===== src/rtl/pipe_pkg.sv =====
// pipe_pkg: shared stage-register state encodings and per-stage payload/control widths.
package pipe_pkg;
    typedef enum logic [1:0] {
        PS_EMPTY = 2'd0,
        PS_FULL  = 2'd1,
        PS_SKID  = 2'd2
    } ps_e;
    localparam int IFID_DATA_W  = 64;
    localparam int IFID_CTRL_W  = 1;
    localparam int IDEX_DATA_W  = 165;
    localparam int IDEX_CTRL_W  = 10;
    localparam int EXMEM_DATA_W = 133;
    localparam int EXMEM_CTRL_W = 8;
    localparam int MEMWB_DATA_W = 69;
    localparam int MEMWB_CTRL_W = 3;
endpackage


===== src/rtl/sat_counter.sv =====
// sat_counter: W-bit up-counter that sticks at all-ones; synchronous clear.
module sat_counter #(
    parameter int W = 16
) (
    input  logic         clk,
    input  logic         rst_n,
    input  logic         en,
    input  logic         clr,
    output logic [W-1:0] q
);
    always_ff @(posedge clk or negedge rst_n) begin
        if (!rst_n) q <= '0;
        else q <= clr ? '0 : (en && q != '1) ? q + 1'b1 : q;
    end
endmodule


===== src/rtl/pipe_stage_skid.sv =====
// pipe_stage_skid: valid/ready pipeline stage register with optional 2-entry skid buffer,
// flush, and control bits gated to zero whenever the slot holds no valid instruction.
module pipe_stage_skid
    import pipe_pkg::*;
#(
    parameter int DATA_W   = 133,
    parameter int CTRL_W   = 8,
    parameter int SKID_EN  = 1,
    parameter int ZERO_DAT = 0,
    parameter int CNT_W    = 16
) (
    input  logic              clk,
    input  logic              rst_n,
    input  logic              flush,
    input  logic              in_valid,
    output logic              in_ready,
    input  logic [CTRL_W-1:0] in_ctrl,
    input  logic [DATA_W-1:0] in_data,
    output logic              out_valid,
    input  logic              out_ready,
    output logic [CTRL_W-1:0] out_ctrl,
    output logic [DATA_W-1:0] out_data,
    output logic [1:0]        occ,
    output logic [CNT_W-1:0]  stall_cnt
);
    ps_e               state, state_nxt;
    logic              acc, dep, ld_main, ld_skid, promote;
    logic [CTRL_W-1:0] main_ctrl, skid_ctrl;
    logic [DATA_W-1:0] main_data, skid_data;

    assign out_valid = state != PS_EMPTY;
    // With the skid buffer, in_ready comes straight from the state register.
    assign in_ready  = (SKID_EN != 0) ? (state != PS_SKID) : (!out_valid || out_ready);
    assign acc       = in_valid && in_ready;
    assign dep       = out_valid && out_ready;
    assign occ       = state;

    always_comb begin
        state_nxt = state;
        ld_main   = 1'b0;
        ld_skid   = 1'b0;
        promote   = 1'b0;
        if (flush) state_nxt = PS_EMPTY;
        else begin
            case (state)
                PS_EMPTY: if (acc) begin
                    state_nxt = PS_FULL;
                    ld_main   = 1'b1;
                end
                PS_FULL: if (acc && dep) ld_main = 1'b1;
                else if (dep) state_nxt = PS_EMPTY;
                else if (acc && SKID_EN != 0) begin
                    state_nxt = PS_SKID;
                    ld_skid   = 1'b1;
                end
                PS_SKID: if (dep) begin
                    state_nxt = PS_FULL;
                    promote   = 1'b1;
                end
                default: state_nxt = PS_EMPTY;
            endcase
        end
    end

    always_ff @(posedge clk or negedge rst_n) begin
        if (!rst_n) begin
            state     <= PS_EMPTY;
            main_ctrl <= '0;
            main_data <= '0;
            skid_ctrl <= '0;
            skid_data <= '0;
        end else begin
            state <= state_nxt;
            if (ld_main) begin
                main_ctrl <= in_ctrl;
                main_data <= in_data;
            end else if (promote) begin
                main_ctrl <= skid_ctrl;
                main_data <= skid_data;
            end
            if (ld_skid) begin
                skid_ctrl <= in_ctrl;
                skid_data <= in_data;
            end
        end
    end

    assign out_ctrl = out_valid ? main_ctrl : '0;
    assign out_data = (ZERO_DAT != 0 && !out_valid) ? '0 : main_data;

    sat_counter #(.W(CNT_W)) u_stall (
        .clk  (clk),
        .rst_n(rst_n),
        .en   (out_valid && !out_ready),
        .clr  (1'b0),
        .q    (stall_cnt)
    );
endmodule


===== config.mk =====
export PLATFORM = asap7
export DESIGN_NAME = pipe_stage_skid
export DESIGN_NICKNAME = d
export VERILOG_FILES = /design/src/rtl/pipe_pkg.sv /design/src/rtl/sat_counter.sv /design/src/rtl/pipe_stage_skid.sv
export SDC_FILE = /design/constraint.sdc
export NUM_CORES = 1
export LEC_CHECK = 0
export ABC_AREA = 1
export BUFFER_PORTS_ARGS = -buffer_cell BUFx2_ASAP7_75t_R
export CORE_ASPECT_RATIO = 0.7
export CORE_MARGIN = 1
export CORE_UTILIZATION = 50
export CORNER = TC
export CTS_CLUSTER_SIZE = 30
export DETAILED_ROUTE_END_ITERATION = 16
export PLACE_DENSITY = 0.81
export SYNTH_ARGS = -nofsm -noshare
export SYNTH_HDL_FRONTEND = slang
export SYNTH_SLANG_ARGS = --single-unit

===== constraint.sdc =====
# times in ps, capacitances in fF
create_clock -name clk -period 265 [get_ports clk]
set_clock_uncertainty 10 [all_clocks]
set_input_delay 0 -clock clk [delete_from_list [all_inputs] [get_ports clk]]
set_output_delay 0 -clock clk [all_outputs]
set_load 2 [all_outputs]

==> results of run 1 <==
-- area by class of cell --
| type | instances | area (µm²) | share of cell area |
|---|---|---|---|
| clock buffer | 24 | 5.93 | 0.0174 |
| timing repair inverter | 2 | 0.292 | 0.000853 |
| timing repair buffer | 1207 | 108 | 0.316 |
| clock inverter | 3 | 0.525 | 0.00154 |
| inverter | 295 | 13.1 | 0.0384 |
| sequential | 300 | 114 | 0.333 |
| tap | 126 | 3.67 | 0.0107 |
| tie | 300 | 13.1 | 0.0384 |
| multi-input combinational | 680 | 83.5 | 0.244 |
-- synthesized netlist by cell type, drive strengths merged, types with 2 or more instances --
| master | instances |
|---|---|
| DFFASRHQN | 300 |
| INV | 295 |
| OAI21 | 283 |
| NAND2 | 170 |
| AOI22 | 136 |
| BUF | 80 |
| NOR2 | 40 |
| XOR2 | 13 |
| AND2 | 8 |
| AOI21 | 8 |
| OA21 | 5 |
| OAI22 | 5 |
| AND3 | 4 |
| AO21 | 2 |
-- flip-flops by register name, indices dropped and copies added (netlist names) --
register / flops
u_stall.q: 16
out_data: 133
skid_data: 133
main_ctrl: 8
skid_ctrl: 8
occ: 2
-- final timing paths --
check / start / to / slack (ps) / cells past startpoint
max in group asynchronous: rst_n / skid_data[129] / 101 / 7
min in group asynchronous: rst_n / u_stall.q[6] / 14 / 6
worst min-delay path: out_ready / u_stall.q[8] / -2 / 7
worst max-delay path: occ[1] / out_data[111] / -33 / 9
worst min register to register: skid_data[116] / skid_data[116] / 45 / 1
worst max register to register: occ[1] / out_data[111] / -33 / 9
-- critical path, stage by stage, from the launching register on --
cell and delay [ps]:
DFFASRHQNx1 63, BUFx3 30, AOI21x1 18, INVx2 15
NAND2x2 24, BUFx6f 25, NAND2x2 15, BUFx6f 25
BUFx6f 24, OAI22x1 17
-- where the power goes --
group / internal (µW) / leakage (µW) / switching [µW]
Combinational: 1190 / 0.234 / 1380
Clock: 471 / 0.00944 / 479
Sequential: 2210 / 0.0520 / 578
Total: 3860 / 0.295 / 2430
-- per-stage QoR --
step / TNS, ps / utilization
6_report: -4194 / 0.818
5_1_grt: -5997 / 0.818
4_1_cts: -1803 / 0.716
3_5_place_dp: -5889 / 0.611
3_3_place_gp: -3930 / 0.611
2_1_floorplan: -1545 / -
-- per-layer routing --
metal / vias to the layer above / global-route usage / wire length (µm) / part of all wire
M1: 6879 / - / - / -
M2: 10900 / 0.292 / 2040 / 0.27
M3: 2341 / 0.275 / 3990 / 0.53
M4: 354 / 0.0349 / 1120 / 0.15
M5: 2 / 0.0279 / 358 / 0.048
M6: 2 / 0 / 1 / 0.00013
M7: - / 0 / 4 / 0.00053
-- kinds of logic after synthesis --
logic type / after synthesis
xor gates and xnor gates: 14
adders and majority gates: 1
AOI/OAI and AO/OA: 439
and+or+nand+nor: 224
other: 1
DFF: 300
buffers and inverters: 375
-- what timing repair did --
action,4_1_cts,5_1_grt
endpoints found under the setup margin,294,294
endpoints found under the hold margin,595,179
hold buffers,432,287
pin swaps,5,76
gates cloned,9,46
setup buffers,11,28
==> results.toml, run 1 <==
[logic_synthesis]
synth_compound_area_frac = 0.260
yosysTopAreaCellShare = 0.536
yosys_warnings = 1
yosysSeqAreaShare = 0.536
yosys.area_share.simple = 0.0941
synth-seq-cells = 300
yosysTopAreaCell = "DFFASRHQNx1"
synth_comb_area_leader = "compound AO/OA/AOI/OAI gates"
synthArstFlopShare = 1.00
netlist_area_um2 = 212
synthAdderAreaFrac = 0.000618
synth-xor-area-share = 0.0106
synth_ff_type = "DFFASRHQNx1"
syn-instance-count = 1354
synthTopCellsByArea = "DFFASRHQNx1, OAI21x1, AOI22x1"
synth.distinct_cells = 28
synth.avg_cell_area_um2 = 0.157

[sta]
setup_violations = 277
max_clock_freq_mhz = 3360
worst_slew_pin_slew_ps = 144
max_slew_margin = 0.549
rsz0062_at_grt = "yes"
final_hold_viol_count = 1
finalCriticalPeriod_ps = 298
fin_crit_sh = 1.12
whs_ps = -2.33
setup_ws_ps = -32.5
finalMaxSlewViolations = 0

[critical_path]
crit_fanout = 8
start_kind = "flip-flop"
worstPathRequired_ps = 317
crit_path_end_kind = "flip-flop"
cp.arrival_ps = 350
crit_type = "reg2reg"

[power_and_ir_drop]
p_per_area_nw_per_um2 = 18400
leakage_uw = 0.295
power.total_uw = 6300
ir_drop_v = 0.0106

[finish]
antenna_cells = 0
fill_cells = 1270
layout_commonest_cell = "BUFx2"
final_nets = 2948
drive_gt1_frac = 0.487
area_growth_pct = 61.1
mostFrequentLayoutCells = "BUFx2, DFFASRHQNx1, TIEHIx1"
fin_cells = 2937
stdcell_area_um2 = 342

[route]
drtAntennaViolNets = 0
drc = 0
via_per_inst = 6.96
drt_pass1_iterations = 6
dr.first_iter.drc_count = 451
wirelength_mm = 7.52
wl_per_cell_um = 2.56
vias = 20400

[die]
die_h_um = 19.2
dieWidth_um = 26.6
ios = 307
core_um2 = 418
start_util = 0.508
dieArea_um2 = 512
rows = 63

[clock_tree]
cts_buffers = 16
clkLatencyLatePin_ps = 92
cts_tree = "built"
clock-sinks = 300
cts.path.max_buffers = 3
h-tree-depth = 1
path_clk_slew_ps = 30
ctsRootBufferMaster = "BUFx8"

[placement]
pre_cts_ws_ps = -32.7
hpwl_mm = 3.48
place_congestion = 0.570
place_inst = 2101
numPortBuffers = 306
placed_area_um2 = 255

[global_route]
grt_pass1_wl_mm = 8.59
gr-total-overflow = 0
grt_max_degree = 77
grt_usage = 0.129
first_global_vias = 16400

[min_path]
hp-class = "in2reg"

[outcome]
outcome = "complete, but fails checks"
violations = "hold timing, setup timing"

[job]
drv_cap = 0
Note: power is estimated with default switching activity, not from simulation.
==> run 2: changes to the inputs <==
--- a/config.mk
+++ b/config.mk
@@ -13,7 +13,7 @@
 export CORNER = TC
 export CTS_CLUSTER_SIZE = 30
 export DETAILED_ROUTE_END_ITERATION = 16
-export PLACE_DENSITY = 0.81
+export PLACE_DENSITY_LB_ADDON = 0.15
 export SYNTH_ARGS = -nofsm -noshare
 export SYNTH_HDL_FRONTEND = slang
 export SYNTH_SLANG_ARGS = --single-unit
==> run 2 against run 1 <==
Compared with the run above: the flow finishes with violations (setup timing); sequential power down 1%; final cell count is 1.0% lower; wire length shrank 18%; final area decreased by 4.0%; utilization is 3.3 points lower; register-to-register slack better by 10 ps; die area stayed put; largest power group unchanged; highest routed layer is now M5.
==> results.toml, run 2 (synthesis results as in run 1) <==
[outcome]
outcome = "complete, but fails checks"
violations = "setup timing"

[sta]
setup_violations = 252
fin_crit_sh = 1.08
max_clock_freq_mhz = 3480
max_slew_margin = 0.174
whs_ps = 5.94
final_hold_viol_count = 0
rsz0062_at_grt = "yes"
worst_slew_pin_slew_ps = 264
setup_tns_ps = -2574
finalCriticalPeriod_ps = 287
setup_ws_ps = -22.4
finalMaxSlewViolations = 0

[route]
wl_per_cell_um = 2.11
dr.first_iter.drc_count = 355
dr_wl_m4_um = 714
drc = 0
via_per_inst = 6.53
wirelength_mm = 6.15
vias = 19000
drt_pass1_iterations = 5
m2_length_mm = 1.83
wl_m3_mm = 3.30
drtAntennaViolNets = 0

[power_and_ir_drop]
combPwrFrac = 0.390
sw_frac_of_total = 0.374
p_seq_frac = 0.451
ir_drop_v = 0.0112
switching_power_uw = 2280
p_clk_frac = 0.159
leakage_uw = 0.264
p_per_area_nw_per_um2 = 18600
intPower_uw = 3820
power.total_uw = 6100

[die]
start_util = 0.508
dieArea_um2 = 512
dieWidth_um = 26.6
core_um2 = 418
ios = 307
rows = 63
die_h_um = 19.2

[global_route]
gr-total-overflow = 0
grt_usage = 0.121
grt_pass1_wl_mm = 8.12
grt_max_degree = 92
first_global_vias = 16000

[clock_tree]
clock-sinks = 300
cts.path.max_buffers = 3
h-tree-depth = 1
clkLatencyLatePin_ps = 86
ctsRootBufferMaster = "BUFx8"
path_clk_slew_ps = 19
cts_tree = "built"
cts_buffers = 17

[placement]
hpwl_mm = 3.32
place_congestion = 0.568
numPortBuffers = 306
place_inst = 2093

[critical_path]
critPathMostFrequentCell = "BUFx3"
path_cells = "BUFx3 > INVx3 > NAND2x2 > NOR2x2 > BUFx3 > BUFx10 > AOI22x1 > OAI21x1"
cp.arrival_ps = 340
r2r.worst_path.cells = 8
slowest_delay_ps = 64
crit_fanout = 23
critPathSlowestCell = "DFFASRHQNx1"
crit_path_end_kind = "flip-flop"
crit_type = "reg2reg"
start_kind = "flip-flop"
worstPathRequired_ps = 317

[finish]
seq_area_um2 = 114
mostFrequentLayoutCells = "BUFx2, DFFASRHQNx1, TIEHIx1"
fin_cells = 2907
area_growth_pct = 54.6
layout_commonest_cell = "BUFx2"
drive_gt1_frac = 0.460
antenna_cells = 0
fill_cells = 1615
final_nets = 2917
multi_input_area_um2 = 79.9

[min_path]
hp-class = "in2async"

[job]
drv_cap = 0
run 2: layer usage:
metal | share of wire | vias to the layer above | GRT usage
M6 | 0 | 0 | 0
M7 | 0 | - | 0
M4 | 0.12 | 270 | 0.0300
M5 | 0.049 | 0 | 0.0312
M3 | 0.54 | 1572 | 0.257
M1 | - | 6818 | -
M2 | 0.30 | 10300 | 0.276
run 2: path summary, 6_finish.rpt:
| kind | endpoint | startpoint | slack [ps] |
|---|---|---|---|
| setup / recovery | out_data[81] | occ[1] | -22 |
| hold / removal | skid_data[101] | rst_n | 6 |
| setup reg to reg | out_data[81] | occ[1] | -22 |
| hold reg to reg | skid_data[117] | skid_data[117] | 45 |
| max in group asynchronous | out_data[84] | rst_n | 51 |
| min in group clk | main_ctrl[5] | in_ctrl[5] | 8 |
run 2: worst max-delay path: cells and delay by family (launching register included):
family	cells	cell delay [ps]
AND/OR/NAND/NOR	2	29
flip-flops	1	64
AO/OA/AOI/OAI	2	42
buffers and inverters	4	96
run 2: timing repair:
action                                 4_1_cts  5_1_grt
endpoints found under the hold margin      522      180
setup endpoints to repair                  268      245
hold buffers                               433      287
pin swaps                                    6       57
setup buffers                               13       26
gates cloned                                15       12
run 2: power groups by stage:
stage / combinational, µW / clock [µW] / sequential, µW
floorplan: 1350 / 0 / 2690
global placement: 1930 / 0 / 2750
detailed placement: 1960 / 0 / 2750
CTS: 2150 / 969 / 2730
global route: 2490 / 1010 / 2780
finish: 2380 / 967 / 2750
run 2: cell type report:
type | instances | share of cell area
tie cells | 300 | 0.0400
flip-flops and latches | 300 | 0.346
clock inverters | 6 | 0.00155
repair buffers | 1175 | 0.298
inverters | 295 | 0.0398
clock buffers | 23 | 0.0184
well taps | 126 | 0.0112
multi-input cells | 680 | 0.243
repair inverters | 2 | 0.000711
run 2: stage by stage:
stage	setup WS [ps]	cell area, µm²	util
after floorplan	-7.69	227	-
after global routing	-28.4	328	0.785
after CTS	-14.7	299	0.716
after detailed placement	-28.0	254	0.609
final	-22.4	328	0.785
after global placement	-23.2	254	0.609
==> run 3: changes to the inputs <==
--- a/config.mk
+++ b/config.mk
@@ -13,6 +13,7 @@
 export CORNER = TC
 export CTS_CLUSTER_SIZE = 30
 export DETAILED_ROUTE_END_ITERATION = 16
+export HOLD_SLACK_MARGIN = 12.0
 export PLACE_DENSITY_LB_ADDON = 0.15
 export SYNTH_ARGS = -nofsm -noshare
 export SYNTH_HDL_FRONTEND = slang
==> run 3 against run 2 <==
Compared with the run above: the flow still finishes with violations (setup timing); clock-buffer cell count unchanged; register-to-register slack about the same; fmax about the same; largest power group unchanged.
==> results.toml, run 3 (synthesis results as in run 1) <==
[route]
wl_per_cell_um = 2.17
drt_pass1_iterations = 4
wirelength_mm = 6.72
drc = 0
dr.first_iter.drc_count = 501
drtAntennaViolNets = 0
via_per_inst = 6.58
vias = 20300

[critical_path]
r2r_slack_ps = -22
slowest_delay_ps = 63
critPathTopFamily = "buffers and inverters"
r2r.worst_path.cells = 8
worstPathRequired_ps = 318
crit_buf_inv = 4
r2r_end = "out_data[93]"
path_cells = "BUFx3 > INVx3 > NAND2x2 > NOR2x2 > BUFx3 > BUFx10 > AOI22x1 > OAI21x1"
start_kind = "flip-flop"
cp.arrival_ps = 340
crit_fanout = 30
crit_path_end_kind = "flip-flop"
critPathSlowestCell = "DFFASRHQNx1"
crit_type = "reg2reg"
critPathMostFrequentCell = "BUFx3"
r2r_start = "occ[1]"

[clock_tree]
ctsRootBufferMaster = "BUFx8"
path_clk_slew_ps = 21
cts_buffers = 17
clkLatencyLatePin_ps = 87
h-tree-depth = 1
cts_tree = "built"
cts.path.max_buffers = 3
clock-sinks = 300

[die]
dieArea_um2 = 512
dieWidth_um = 26.6
core_um2 = 418
rows = 63
ios = 307
die_h_um = 19.2
start_util = 0.508

[placement]
numPortBuffers = 306
place_inst = 2093
hpwl_mm = 3.32
placed_area_um2 = 254
place_congestion = 0.568

[min_path]
whs_path_depth = 8
hp-class = "in2reg"
min_to = "out_data[24]"
hold_start = "in_data[24]"

[global_route]
first_global_vias = 16100
grt_pass1_wl_mm = 8.15
gr-total-overflow = 0
grt_max_degree = 92
grt_usage = 0.121

[job]
drv_cap = 0

[power_and_ir_drop]
power.total_uw = 6180
p_per_area_nw_per_um2 = 18100
leakage_uw = 0.279
ir_drop_v = 0.0111

[sta]
whs_ps = 12.7
setup_violations = 247
finalCriticalPeriod_ps = 287
setup_ws_ps = -22.2
max_slew_margin = 0.139
fin_crit_sh = 1.08
finalMaxSlewViolations = 0
rsz0062_at_grt = "yes"
max_clock_freq_mhz = 3480
final_hold_viol_count = 0
worst_slew_pin_slew_ps = 276

[finish]
layout_commonest_cell = "BUFx2"
drive_gt1_frac = 0.488
fin_cells = 3089
area_growth_pct = 61.0
antenna_cells = 0
mostFrequentLayoutCells = "BUFx2, DFFASRHQNx1, TIEHIx1"
final_nets = 3099
stdcell_area_um2 = 342
final_util = 0.818

[outcome]
outcome = "complete, but fails checks"
violations = "setup timing"
## run 3: cell types whose count changed in the layout (fill, tap and decap cells not counted), sizes merged
cell and change:
AND2 -1, BUF +183
## run 3: per-stage QoR
stage               setup slack (ps)  TNS [ps]
floorplan                      -7.69     -1545
global placement               -23.2     -3284
detailed placement             -28.0     -4333
CTS                            -14.7     -1597
global route                   -30.6     -4919
finish                         -22.2     -2388
## run 3: timing repair
item,in CTS,in global routing
pin swaps,6,36
endpoints found under the hold margin,554,218
setup buffers,13,30
hold buffers,434,460
endpoints found under the setup margin,268,242
cloned,15,17
## run 3: worst register-to-register path: cells and delay by family, from the launching register on
kind            cells  stage delay, ps
flops               1              63
compound gates      2              71
buf+inv             4              93
simple gates        2              28
## run 3: area by class of cell
type	count	area, µm²
clock inverters	6	0.510
tie cells	300	13.1
repair inverters	2	0.335
inverters	295	13.1
repair buffers	1358	112
clock buffers	23	6.05
well taps	126	3.67
fillers	1487	76.1
multi-input cells	679	78.8
flip-flops and latches	300	114
## run 3: how the worst max path moves through the flow
stage           start       endpoint  slack (ps)  cells past startpoint
2_1_floorplan  occ[1]  out_data[100]          -8                      8
5_1_grt        occ[1]   out_data[93]         -31                      8
6_report       occ[1]   out_data[93]         -22                      8
3_5_place_dp   occ[1]   out_data[98]         -28                      8
3_3_place_gp   occ[0]   out_data[99]         -23                      7
4_1_cts        occ[1]    out_ctrl[1]         -15                      4
## run 3: where the power goes
| group | switching, µW | total (µW) | internal (µW) |
|---|---|---|---|
| clock network | 483 | 972 | 489 |
| logic | 1290 | 2440 | 1150 |
| registers | 551 | 2760 | 2210 |
| total | 2330 | 6180 | 3850 |
## run 3: per-layer routing
metal,wire length (µm),share of wire,global-route usage
M2,1970,0.29,0.275
M3,3590,0.53,0.258
M4,810,0.12,0.0302
M5,343,0.051,0.0316
M6,0,0,0
M7,0,0,0
